**src/rtl/length_entry_ctrl.sv**
```systemverilog
// Keypad-driven wire length controller: collects a decimal length, converts it
// to a stepper pulse count, then sequences a feed followed by a cut.
module length_entry_ctrl #(
    parameter int unsigned STEPS_PER_MM = 16,
    parameter int unsigned MAX_DIGITS   = 4
) (
    input  logic        clk,
    input  logic        reset,
    input  logic        key_valid,
    input  logic [3:0]  key_num,
    input  logic        motor_done,
    input  logic        cut_done,
    output logic [13:0] entry_val,
    output logic [13:0] length_mm,
    output logic [31:0] motor_steps,
    output logic        motor_start,
    output logic        motor_abort,
    output logic        cut_req,
    output logic        busy,
    output logic        locked,
    output logic        err
);

    localparam logic [3:0] K_STOP = 4'd10;
    localparam logic [3:0] K_GO   = 4'd11;
    localparam logic [3:0] K_LOCK = 4'd12;
    localparam logic [3:0] K_ENT  = 4'd13;
    localparam logic [3:0] K_ESC  = 4'd14;
    localparam logic [3:0] K_PWR  = 4'd15;

    localparam logic [2:0] COUNT_MAX = 3'(MAX_DIGITS);

    typedef enum logic [1:0] {
        ST_IDLE = 2'd0,
        ST_FEED = 2'd1,
        ST_CUT  = 2'd2
    } state_t;

    state_t      state_q;
    logic [13:0] entry_q;
    logic [13:0] length_q;
    logic [31:0] steps_q;
    logic [2:0]  count_q;
    logic        start_q;
    logic        abort_q;
    logic        cut_q;
    logic        locked_q;
    logic        err_q;

    logic [13:0] entry_d;
    logic [31:0] steps_d;
    logic        key_pwr;
    logic        key_stop;
    logic        key_digit;

    // Next typed value and feed step count; widths cover 9999 * 262143 without overflow.
    always_comb begin
        entry_d   = entry_q * 14'd10 + {10'd0, key_num};
        steps_d   = 32'(length_q) * 32'(STEPS_PER_MM);
        key_pwr   = key_valid && (key_num == K_PWR);
        key_stop  = key_valid && (key_num == K_STOP);
        key_digit = key_valid && (key_num <= 4'd9);
    end

    // Main controller: PWR beats everything, STOP beats the done pulses.
    always_ff @(posedge clk) begin
        if (reset) begin
            state_q  <= ST_IDLE;
            entry_q  <= '0;
            length_q <= '0;
            steps_q  <= '0;
            count_q  <= '0;
            start_q  <= 1'b0;
            abort_q  <= 1'b0;
            cut_q    <= 1'b0;
            locked_q <= 1'b0;
            err_q    <= 1'b0;
        end else begin
            start_q <= 1'b0;
            abort_q <= 1'b0;
            err_q   <= 1'b0;
            if (key_pwr) begin
                // Soft power cycle; only an active feed/cut needs the abort pulse.
                state_q  <= ST_IDLE;
                entry_q  <= '0;
                length_q <= '0;
                steps_q  <= '0;
                count_q  <= '0;
                cut_q    <= 1'b0;
                locked_q <= 1'b0;
                abort_q  <= (state_q != ST_IDLE);
            end else begin
                case (state_q)
                    ST_IDLE: begin
                        if (key_valid && key_num == K_LOCK) begin
                            locked_q <= ~locked_q;
                        end else if (key_valid && !locked_q) begin
                            if (key_digit) begin
                                if (count_q < COUNT_MAX) begin
                                    entry_q <= entry_d;
                                    count_q <= count_q + 3'd1;
                                end
                            end else if (key_num == K_ESC) begin
                                entry_q <= '0;
                                count_q <= '0;
                            end else if (key_num == K_ENT) begin
                                length_q <= entry_q;
                                entry_q  <= '0;
                                count_q  <= '0;
                            end else if (key_num == K_GO) begin
                                if (length_q == '0) begin
                                    err_q <= 1'b1;
                                end else begin
                                    steps_q <= steps_d;
                                    start_q <= 1'b1;
                                    state_q <= ST_FEED;
                                end
                            end
                        end
                    end
                    ST_FEED: begin
                        if (key_stop) begin
                            state_q <= ST_IDLE;
                            cut_q   <= 1'b0;
                            abort_q <= 1'b1;
                        end else if (motor_done) begin
                            state_q <= ST_CUT;
                            cut_q   <= 1'b1;
                        end
                    end
                    ST_CUT: begin
                        if (key_stop) begin
                            state_q <= ST_IDLE;
                            cut_q   <= 1'b0;
                            abort_q <= 1'b1;
                        end else if (cut_done) begin
                            state_q <= ST_IDLE;
                            cut_q   <= 1'b0;
                        end
                    end
                    default: begin
                        state_q <= ST_IDLE;
                        cut_q   <= 1'b0;
                    end
                endcase
            end
        end
    end

    assign entry_val   = entry_q;
    assign length_mm   = length_q;
    assign motor_steps = steps_q;
    assign motor_start = start_q;
    assign motor_abort = abort_q;
    assign cut_req     = cut_q;
    assign busy        = (state_q != ST_IDLE);
    assign locked      = locked_q;
    assign err         = err_q;

endmodule

```
**config.mk**
```make
export PLATFORM = asap7
export DESIGN_NAME = length_entry_ctrl
export DESIGN_NICKNAME = d
export VERILOG_FILES = /design/src/rtl/length_entry_ctrl.sv
export SDC_FILE = /design/constraint.sdc
export NUM_CORES = 1
export LEC_CHECK = 0
export ABC_AREA = 1
export BUFFER_PORTS_ARGS = -buffer_cell BUFx2_ASAP7_75t_R
export CELL_PAD_IN_SITES_DETAIL_PLACEMENT = 0
export CELL_PAD_IN_SITES_GLOBAL_PLACEMENT = 1
export CORE_ASPECT_RATIO = 0.7
export CORE_MARGIN = 1
export CORE_UTILIZATION = 43
export CORNER = WC
export DETAILED_ROUTE_END_ITERATION = 7
export PLACE_DENSITY_LB_ADDON = 0.1
export SKIP_CTS_REPAIR_TIMING = 1
export SLEW_MARGIN = 30
export SYNTH_ARGS = -nofsm -noshare
export SYNTH_HDL_FRONTEND = slang
export SYNTH_SLANG_ARGS = --single-unit
export TNS_END_PERCENT = 30
```
**constraint.sdc**
```tcl
# times in ps, capacitances in fF
create_clock -name clk -period 780 [get_ports clk]
set_input_delay 39 -clock clk [delete_from_list [all_inputs] [get_ports clk]]
set_output_delay 39 -clock clk [all_outputs]
set_load 5 [all_outputs]
```
==> metrics.md, run 1 <==
| Metric | Value |
|---|---|
| Height of the die | roughly 11 µm |
| Worst EP arrival | around 700 ps |
| Cell Chain, Critical Path | XOR2x1, AND2x4, FAx1, NOR3x1, NAND2x1, NOR2x2, NAND2x2, NOR2x2, INVx2, NOR2x1, NOR2x1, OAI21x1, AOI21x1 |
| Yosys reg bits | 52 |
| GRT Overall Usage | under 10% |
| Layout area overhead | 8.43% |
| CTS max path bufs | 2 |
| Asr flop ratio synth | 0% |
| FP Rows | 33 |
| Clock Skews | between 5 and 6 ps |
| Antenna Nets Post-Route | 0 |
| Slowest-stage cell, CP | DFFHQNx1 |
| Setup ws final | around 150 ps |
| Non-filler cells, final | 542 |
| M3 wire length | slightly below 400 µm |
| Lkg Pwr | approximately 0.77 µW |
| Hold Path Class | in -> reg |
| Number of global-route vias before repair | approximately 3,200 |
| Starting Density | 43.9% |
| Crit path max fanout | 7 |
| WL final | approximately 910 µm |
| Hold WS | between 10 and 15 ps |
| CP Capture Point | entry_val[11]$_SDFFE_PP0P_ |
| TritonCTS Buffers | 5 |
| H-tree levels | 2 |
| Setup Total Neg Slack | 0 ps |
| Critical Path RT | between 800 and 900 ps |
| Slew HR | around 45% |
| Worst-skew pair later-pin latency | 85 ps |
| Total grt overflow | 0 |
| Reg2Reg Launch Point | entry_val[3]$_SDFFE_PP0P_ |
| Setup CP Type | reg -> reg |
| Fmax | about 1600 MHz |
| Post-synthesis cell count | 436 |
| Die W | 15.0 µm |
| WL/cell | roughly 1.7 µm |
| IO Pins | 75 |
| Filler cell count | 628 |
| Mapped cell area | just over 50 µm² |
| Max Cap Viol | 0 |
| Clock sinks | 52 |
| Register area share after synthesis | between 30% and 40% |
| Crit path launch type | flip-flop |
| Reg area | between 15 and 20 µm² |
| DRT Pass-1 Iters | 3 |
| DR WL M4 | between 60 and 70 µm |
| Critical Path Start | entry_val[3]$_SDFFE_PP0P_ |
| Yosys cell types | 33 |
| Net count, final | about 490 |
| Initial DRC count | 35 |
| Period utilization | between 80% and 90% |
| CP max stage delay | 131 ps |
| Endpoint type of the worst setup path | flip-flop |
| Layout cell share with drive strength beyond 1 | 32.8% |
| Reg2reg end | entry_val[11]$_SDFFE_PP0P_ |
| Global-route wire length before repair | about 1.5 mm |
| Final setup vio count | 0 |
| Synth warn | 1 |
| Largest net degree at the start of global routing | 29 |
| Inst Count DP | 530 |
| CTS root buf | BUFx4 |
| Reg clk slew, reported paths | 42 ps |
| Worst slew pin tran | 176 ps |
| VDD IR max | roughly 700 µV |
| # diodes | 0 |
| Status | completed |
| Prevailing post-synth register cell | DFFHQNx1 |
| Routed via count | 3,380 |
| Detailed Place HPWL | roughly 750 µm |
| RSZ-0062 raised after global routing | no |
| RD Place Congestion | 0.546 |
| Core area | approximately 110 µm² |
| DRC viols | 0 |
| Number of vias per cell | approximately 6.2 |
| Number of port buffers | 56 |
| Die area | 165 µm² |
| TritonCTS clock tree | done |
| R2r setup slk | roughly 150 ps |
| Multi-input gate area | 27.6 µm² |
| R2R cell count | 13 |
| Syn avg cell area | around 0.12 µm² |
| Final Hold Vio Count | 0 |
| Fin. max-slew vios | 0 |
| Fin crit period | ~630 ps |
| Post-Place Setup Slack | about 150 ps |
| Util after Layout | between 40% and 50% |
| PwrDens | 2030 nW/µm² |
| WL M2 | between 400 and 500 µm |
-- cell families after synthesis --
| family | after synthesis | share of synthesized area, % |
|---|---|---|
| buf+inv | 132 | 15.1 |
| simple gates | 124 | 23.4 |
| compound gates | 95 | 20.8 |
| flops | 52 | 30.0 |
| xor+xnor | 29 | 9.30 |
| fa+ha+maj | 3 | 1.21 |
| other cells | 1 | 0.0866 |
-- synth_stat cells (all sizes together), types with 6 or more instances --
cell | number | area share [%]
AOI21 | 32 | 7.4
XOR2 | 23 | 7.4
AND2 | 22 | 4.2
OR4 | 6 | 1.2
INV | 82 | 7.2
OA211 | 16 | 3.7
XNOR2 | 6 | 1.9
OA21 | 9 | 1.8
NAND2 | 41 | 7.2
DFFHQN | 52 | 30
OR3 | 8 | 1.4
NOR2 | 33 | 6.3
AND3 | 7 | 1.2
BUF | 50 | 7.9
OAI21 | 13 | 3.0
AO21 | 21 | 3.6
-- area by class of cell --
class,count,area share [%]
Tap cell,66,3.52
Tie cell,18,1.44
Clock inverter,1,0.186
Clock buffer,7,1.20
Timing Repair Buffer,65,8.81
Inverter,82,6.66
Multi-Input combinational cell,251,50.5
Sequential cell,52,27.7
-- critical path: cells and delay by family, from the launching register on --
family / cells / cell delay (ps)
XOR/XNOR: 1 / 63
AND/OR/NAND/NOR: 8 / 276
adder cells (fa/ha/maj): 1 / 85
AO/OA/AOI/OAI: 2 / 40
buffers and inverters: 1 / 17
flip-flops: 1 / 131
-- how the worst min path moves through the flow --
| stage | from | endpoint | slack, ps | cells after the start |
|---|---|---|---|---|
| 3_3_place_gp | reset | motor_abort$_SDFF_PP0_ | 63 | 2 |
| 4_1_cts | reset | motor_abort$_SDFF_PP0_ | -36 | 2 |
| 2_1_floorplan | reset | motor_abort$_SDFF_PP0_ | 33 | 1 |
| 5_1_grt | reset | motor_abort$_SDFF_PP0_ | 8 | 4 |
| 6_report | reset | motor_abort$_SDFF_PP0_ | 11 | 4 |
| 3_5_place_dp | reset | motor_abort$_SDFF_PP0_ | 63 | 2 |
-- registers in the layout, summed over array words and instances (netlist names) --
register / cells
motor_start: 1
count_q: 3
length_mm: 14
cut_req: 1
err: 1
entry_val: 14
motor_steps: 14
state_q: 2
motor_abort: 1
locked: 1
-- per-stage QoR --
step                      cell area, µm²  total power, µW
final                               54.7              111
after global routing                54.7              115
after CTS                           54.5              112
after detailed placement            53.7             82.3
after global placement              53.5             82.1
after floorplan                     51.2             81.0
-- placed cells by master (no fill, tap or decap), types with 6 or more instances in the layout --
| cell | count |
|---|---|
| AND2x2 | 19 |
| OR3x1 | 8 |
| TIELOx1 | 18 |
| OA21x2 | 9 |
| NOR2x1 | 28 |
| AOI21x1 | 32 |
| BUFx2 | 65 |
| XNOR2x2 | 6 |
| NAND2x1 | 40 |
| OAI21x1 | 13 |
| OA211x2 | 16 |
| INVx1 | 78 |
| AND3x1 | 7 |
| XOR2x2 | 20 |
| DFFHQNx1 | 52 |
| AO21x1 | 21 |
| OR4x1 | 6 |
-- power breakdown --
part	leakage (µW)	total, µW	internal [µW]	switching [µW]
clock	0.0119	31.3	11.7	19.5
sequential	0.131	64.0	63.0	0.916
combinational	0.629	15.7	4.95	10.1
-- routing by layer --
metal | share of wire, % | track usage (%)
M5 | 3.4 | 1.98
M2 | 46 | 17.6
M4 | 7.1 | 2.36
M3 | 43 | 12.0
M6 | 0 | 0
M7 | 0 | 0
No activity file was read; power rests on OpenSTA's default activity.
==> inputs of run 2 (changes only) <==
Settings changed: CORE_UTILIZATION 43 to 39.
Clock period 780 ps to 540 ps, I/O delays scaled along.
==> run 2 against run 1 <==
Against the previous run: maximum frequency grew 16%; the flow now finishes with violations (negative setup slack); non-clock buffer count grew 30; critical endpoint unchanged; final area grew 5.1%; via count grew 1.6%.
==> metrics.md, run 2 (same netlist as run 1, synthesis figures left out) <==
| Metric | Value |
|---|---|
| Status | complete, but fails checks |
| Failing checks | negative setup slack |
| CP most frequent cell | NOR2x1 |
| Antenna Nets Post-Route | 0 (unchanged) |
| Setup CP Type | reg -> reg |
| TritonCTS clock tree | done |
| Fin. max-slew vios | 0 (unchanged) |
| # diodes | 0 (unchanged) |
| WL/cell | 1.66 µm (-1.5%) |
| Final Hold Vio Count | 0 (unchanged) |
| Core area | 124 µm² (+8.2%) |
| Global-route wire length before repair | 1.55 mm (+3.4%) |
| Reg area | 15.2 µm² (unchanged) |
| Hold path depth | 4 (unchanged) |
| Cell Chain, Critical Path | BUFx3, NOR2x1, FAx1, BUFx3, NOR3x1, NAND2x1, NOR2x2, NAND2x2, NOR2x2, INVx2, NOR2x1, NOR2x1, OAI21x1, AOI21x1 |
| Max Cap Viol | 0 (unchanged) |
| Number of global-route vias before repair | 3,296 (+2.9%) |
| Design Area, Final | 57.5 µm² (+5.1%) |
| TritonCTS Buffers | 5 (unchanged) |
| CP max stage delay | 96 ps (-36 ps) |
| RSZ-0062 raised after global routing | yes |
| CTS root buf | BUFx4 |
| Fmax | 1820 MHz (+16%) |
| Placed cell area | 55.9 µm² (+4.0%) |
| Number of port buffers | 56 (unchanged) |
| Fin crit period | 549 ps (-86.0 ps) |
| R2R cell count | 14 (+1) |
| Slowest-stage cell, CP | DFFHQNx1 |
| Largest net degree at the start of global routing | 29 (unchanged) |
| Setup ws final | -8.68 ps (-154 ps) |
| Filler cell count | 683 (+8.8%) |
| Detailed Place HPWL | 778 µm (+3.9%) |
| Lkg Pwr | 0.843 µW (+9.2%) |
| Number of vias per cell | 5.98 (-4.1%) |
| Worst-skew pair later-pin latency | 85 ps (about the same) |
| VDD IR max | 1160 µV (+66%) |
| Critical Path RT | 604 ps (-241 ps) |
| Starting Density | 40.6% (-3.3 points) |
| Worst slew pin tran | 122 ps (-53.6 ps) |
| Crit path launch type | flip-flop |
| Final setup vio count | 3 (+3) |
| H-tree levels | 2 (unchanged) |
| Clock sinks | 52 (unchanged) |
| Endpoint type of the worst setup path | flip-flop |
| Initial DRC count | 64 (+83%) |
| DRC viols | 0 (unchanged) |
| Worst EP arrival | 612 ps (-87 ps) |
| Layout cell share with drive strength beyond 1 | 37.0% (+4.2 points) |
| Clock Skews | 5.57 ps (-0.133 ps) |
| Layout area overhead | 13.9% |
| Reg clk slew, reported paths | 44 ps (+2 ps) |
| Die area | 180 µm² (+8.6%) |
| FP Rows | 34 (+3.0%) |
| IO Pins | 75 (unchanged) |
| Total grt overflow | 0 (unchanged) |
| Post-Place Setup Slack | -14.0 ps (-161 ps) |
| Commonest non-fill, non-tap cell in the layout | BUFx2 |
| Multi-input gate area | 27.6 µm² (unchanged) |
| Period utilization | 102% (+20 points) |
| Setup Total Neg Slack | -22.5 ps (-22.5 ps) |
| Slew HR | 61.8% (+17 points) |
| Hold WS | 9.02 ps (-1.56 ps) |
| WL final | 951 µm (+4.3%) |
| DRT Pass-1 Iters | 3 (unchanged) |
| Height of the die | 11.5 µm (+4.1%) |
| Net count, final | 517 (+6.2%) |
| Util after Layout | 46.2% (-1.4 points) |
| Most frequent cells in the layout | BUFx2 (88), INVx1 (77), DFFHQNx1 (52) |
| PwrDens | 3060 nW/µm² (+51%) |
| Die W | 15.6 µm (+4.3%) |
| CTS max path bufs | 2 (unchanged) |
| RD Place Congestion | 0.543 (-0.49%) |
| Crit path max fanout | 6 (-1) |
| Hold Path Class | in -> reg |
| Routed via count | 3,433 (+1.6%) |
| GRT Overall Usage | 6.59% (-0.33 points) |
==> run 2: cell count changes in the layout (fill, tap and decap cells not counted) <==
| cell | before | now |
|---|---|---|
| BUFx6f | 0 | 2 |
| BUFx3 | 0 | 6 |
| INVx1 | 78 | 77 |
| INVx2 | 4 | 5 |
| BUFx24 | 0 | 1 |
| BUFx4f | 2 | 1 |
| INVx5 | 1 | 0 |
| BUFx2 | 65 | 88 |
==> run 2: final cells by class <==
class / instances / share of cell area [%]
multi-input combinational: 251 / 48.0
sequential: 52 / 26.4
timing repair buffer: 95 / 12.4
inverter: 82 / 6.36
tap: 68 / 3.45
clock buffer: 8 / 1.98
tie: 18 / 1.37
==> run 2: through the flow <==
stage / cells / power (µW)
after detailed placement: 559 / 119
final: 574 / 176
after CTS: 567 / 177
after floorplan: 453 / 117
after global placement: 559 / 119
after global routing: 574 / 182
==> run 2: power breakdown <==
part	switching [µW]	internal [µW]	total, µW
clock network	28.9	31.7	60.6
logic	15.2	7.73	23.6
registers	1.07	90.9	92.1
total	45.1	130	176
==> run 2: final timing paths <==
kind	endpoint	start	slack [ps]
setup / recovery	entry_val[11]$_SDFFE_PP0P_	entry_val[3]$_SDFFE_PP0P_	-9
hold reg to reg	motor_steps[10]$_SDFFE_PP0P_	length_mm[6]$_SDFFE_PP0P_	86
setup reg to reg	entry_val[11]$_SDFFE_PP0P_	entry_val[3]$_SDFFE_PP0P_	-9
hold / removal	cut_req$_SDFFE_PP0P_	motor_done	9
==> run 2: layer usage <==
metal,vias to the layer above,part of all wire [%],global-route usage [%],routed length (µm)
M1,1437,-,-,-
M2,1815,46,16.4,436
M3,134,43,11.8,410
M4,47,7.2,2.38,68
M5,0,3.7,1.80,35
M6,0,0,0,0
M7,-,0,0,0
==> run 2: worst max-delay path: cells and delay by family (launching register included) <==
| family | cells | cell delay (ps) |
|---|---|---|
| buffers and inverters | 3 | 104 |
| adder cells (fa/ha/maj) | 1 | 71 |
| AND/OR/NAND/NOR | 8 | 216 |
| AO/OA/AOI/OAI | 2 | 40 |
| flip-flops | 1 | 96 |
==> inputs of run 3 (changes only) <==
Settings changed: ABC_AREA 1 to unset, CORE_UTILIZATION 39 to 40, SKIP_LAST_GASP set to 1.
==> run 3 against run 2 <==
Against the previous run: the run still ends with negative setup slack unresolved; cell count rose by 2.6%; area after synthesis rose by 8.2%; combinational power increased by 27%; total power increased by 5.8%; largest power group unchanged; register-to-register slack got worse by 76 ps; core utilization hardly changed; die area increased by 4.7%; final area up 5.9%; sequential share of layout area is 1.5 points lower; worst hold slack better by 0.94 ps; critical path type unchanged; critical path depth fell by 2.
==> metrics.md, run 3 <==
| Metric | Value |
|---|---|
| Status | complete, but fails checks |
| Failing checks | negative setup slack |
| R2R cell count | 12 (-2) |
| Fin crit period | 624 ps (+75.8 ps) |
| Worst slew pin tran | 181 ps (+58.9 ps) |
| Number of port buffers | 56 (unchanged) |
| Number of vias per cell | 6.45 (+7.8%) |
| TritonCTS Buffers | 5 (unchanged) |
| Most frequent cells in the layout | BUFx2 (107), INVx1 (56), DFFHQNx1 (52) |
| Initial DRC count | 72 (+13%) |
| Commonest non-fill, non-tap cell in the layout | BUFx2 |
| Main combinational cell family by area after synthesis | simple AND/OR/NAND/NOR gates |
| Layout cell share with drive strength beyond 1 | 47.0% (+10 points) |
| Height of the die | 11.8 µm (+2.3%) |
| R2r setup slk | -84 ps (-76 ps) |
| Synth area leaders | DFFHQNx1 (28%), BUFx2 (9.3%), OA211x2 (7.3%) |
| RSZ-0062 raised after global routing | yes |
| Crit-path leading delay family | simple AND/OR/NAND/NOR gates |
| Post-synthesis cell count | 460 (+5.5%) |
| Post-synth top area share | 27.7% (-2.3 points) |
| Setup ws final | -84.5 ps (-75.8 ps) |
| Asr flop ratio synth | 0% (unchanged) |
| Count leader, synth | BUFx2 |
| Endpoint type of the worst setup path | flip-flop |
| Synth warn | 1 (unchanged) |
| Die W | 16.0 µm (+2.4%) |
| Detailed Place HPWL | 831 µm (+6.8%) |
| Syn avg cell area | 0.119 µm² (+2.6%) |
| Adder-cell share of the synthesized area | 2.32% (+1.1 points) |
| Final Hold Vio Count | 0 (unchanged) |
| Yosys cell types | 48 (+45%) |
| TritonCTS clock tree | done |
| FP Rows | 35 (+2.9%) |
| # diodes | 0 (unchanged) |
| Lkg Pwr | 0.947 µW (+12%) |
| Crit path max fanout | 4 (-2) |
| Net count, final | 530 (+2.5%) |
| Mapped cell area | 54.6 µm² (+8.2%) |
| CTS root buf | BUFx4 |
| Antenna Nets Post-Route | 0 (unchanged) |
| CTS max path bufs | 2 (unchanged) |
| Reg clk slew, reported paths | 45 ps (about the same) |
| Global-route wire length before repair | 1.70 mm (+9.1%) |
| Routed via count | 3,797 (+11%) |
| Period utilization | 116% (+14 points) |
| Starting Density | 41.5% (+0.93 points) |
| VDD IR max | 1380 µV (+19%) |
| Largest net degree at the start of global routing | 29 (unchanged) |
| H-tree levels | 2 (unchanged) |
| Post-synthesis simple-gate area fraction | 22.5% (-0.87 points) |
| Crit path launch type | flip-flop |
| Layout area overhead | 11.4% |
| PwrDens | 3060 nW/µm² (about the same) |
| WL final | 1.04 mm (+8.8%) |
| Post-synthesis xor/xnor area fraction | 10.7% (+1.4 points) |
| Synth area leader | DFFHQNx1 |
| RD Place Congestion | 0.533 (-1.8%) |
| Post-synth top cells | BUFx2 (70), INVx1 (56), DFFHQNx1 (52), NAND2x1 (39), OA211x2 (34) |
| CP Capture Point | entry_val[13]$_SDFFE_PP0P_ |
| GRT Overall Usage | 6.85% (+0.27 points) |
| Reg2reg end | entry_val[13]$_SDFFE_PP0P_ |
| Total grt overflow | 0 (unchanged) |
| Worst-skew pair later-pin latency | 86 ps (about the same) |
| Clock Skews | 5.71 ps (+0.142 ps) |
| Post-synthesis compound-gate area fraction | 19.4% (-1.4 points) |
| Slew HR | 43.4% (-18 points) |
| Hold Path Class | in -> reg |
| DRT Pass-1 Iters | 3 (unchanged) |
| WP buf/inv | 0 (-3) |
| Slowest-stage cell, CP | DFFHQNx1 |
| Worst EP arrival | 689 ps (+77 ps) |
| CP max stage delay | 105 ps (+10 ps) |
| Setup CP Type | reg -> reg |
| Critical Path RT | 605 ps (about the same) |
| DRC viols | 0 (unchanged) |
| Yosys reg bits | 52 (unchanged) |
| Cell Chain, Critical Path | NOR2x1, AND2x4, FAx1, NOR2x1, OR2x6, AO32x2, XNOR2x1, AND3x2, AND3x4, AND5x2, XNOR2x1, AO32x1 |
| Register area share after synthesis | 27.7% (-2.3 points) |
| Crit path depth | 12 (-2) |
| Fmax | 1600 MHz (-12%) |
| Placed cell area | 59.2 µm² (+5.9%) |
| Max Cap Viol | 0 (unchanged) |
| Die area | 188 µm² (+4.7%) |
| WL/cell | 1.76 µm (+6.1%) |
| Final setup vio count | 7 (+4) |
| IO Pins | 75 (unchanged) |
| Critical Path Start | entry_val[2]$_SDFFE_PP0P_ |
| Clock sinks | 52 (unchanged) |
| Reg2Reg Launch Point | entry_val[2]$_SDFFE_PP0P_ |
| Prevailing post-synth register cell | DFFHQNx1 |
| Core area | 132 µm² (+5.8%) |
| Number of global-route vias before repair | 3,527 (+7.0%) |
| Design Area, Final | 60.9 µm² (+5.9%) |
| Setup Total Neg Slack | -403 ps (-381 ps) |
| Fin. max-slew vios | 0 (unchanged) |
run 3: cell types whose count changed after synthesis, moves of 8 or more:
cell / previous run / this run
BUFx2: 40 / 70
AOI21x1: 32 / 8
INVx1: 78 / 56
OA211x2: 16 / 34
XNOR2x2: 6 / 24
NOR2x1: 28 / 14
XOR2x2: 20 / 6
OAI21x1: 13 / 2
AND3x1: 7 / 16
OR3x1: 8 / 16
run 3: worst min-delay path by stage:
stage / from / endpoint / slack, ps / cells past startpoint
3_5_place_dp: reset / motor_start$_SDFF_PP0_ / 73 / 3
2_1_floorplan: reset / motor_start$_SDFF_PP0_ / 37 / 2
4_1_cts: reset / motor_start$_SDFF_PP0_ / -27 / 3
3_3_place_gp: reset / motor_start$_SDFF_PP0_ / 71 / 3
5_1_grt: motor_done / state_q[0]$_SDFFE_PP0P_ / 9 / 4
6_report: reset / count_q[2]$_SDFFE_PP0P_ / 10 / 4
run 3: final cells by class:
cell class                      count  area [µm²]
Timing Repair Buffer              114        8.59
Clock buffer                        7        1.15
Tap cell                           70        2.04
Tie cell                           18       0.787
Clock inverter                      1      0.0729
Inverter                           62        2.83
Fill cell                         752        70.8
Multi-Input combinational cell    265        30.3
Sequential cell                    52        15.2
run 3: per-layer routing:
layer	global-route usage, %	wire length (µm)
M2	17.9	495
M3	12.0	440
M4	1.95	69
M5	1.56	29
M6	0	0
M7	0	0
run 3: cells by family (layout without fill, tap and decap cells):
family / after synthesis / count (layout)
AO/OA/AOI/OAI: 90 / 90
XOR/XNOR: 36 / 36
adder cells (fa/ha/maj): 8 / 8
buffers and inverters: 142 / 184
flip-flops: 52 / 52
other: 1 / 18
AND/OR/NAND/NOR: 131 / 131
run 3: power breakdown:
part	internal, µW	total [µW]	switching (µW)
logic	11.5	29.9	17.7
clock network	34.4	64.2	29.7
registers	91.2	92.5	1.22
run 3: worst reg2reg max path, stage delays in order, from the launching register on:
cell and delay (ps):
DFFHQNx1 105, NOR2x1 34, AND2x4 36, FAx1 47, NOR2x1 36, OR2x6 44
AO32x2 64, XNOR2x1 25, AND3x2 49, AND3x4 45, AND5x2 51, XNOR2x1 32
AO32x1 36
run 3: metrics by stage:
step / cells / hold slack, ps / setup WS, ps / total power (µW) / utilization, %
6_report: 589 / 9.96 / -84.5 / 187 / 46.3
5_1_grt: 589 / 8.90 / -106 / 192 / 46.3
4_1_cts: 582 / -26.6 / -99.8 / 187 / 45.9
3_5_place_dp: 574 / 73.2 / -92.8 / 126 / 44.9
3_3_place_gp: 574 / 71.3 / -84.4 / 126 / 44.9
2_1_floorplan: 477 / 37.2 / -151 / 124 / -
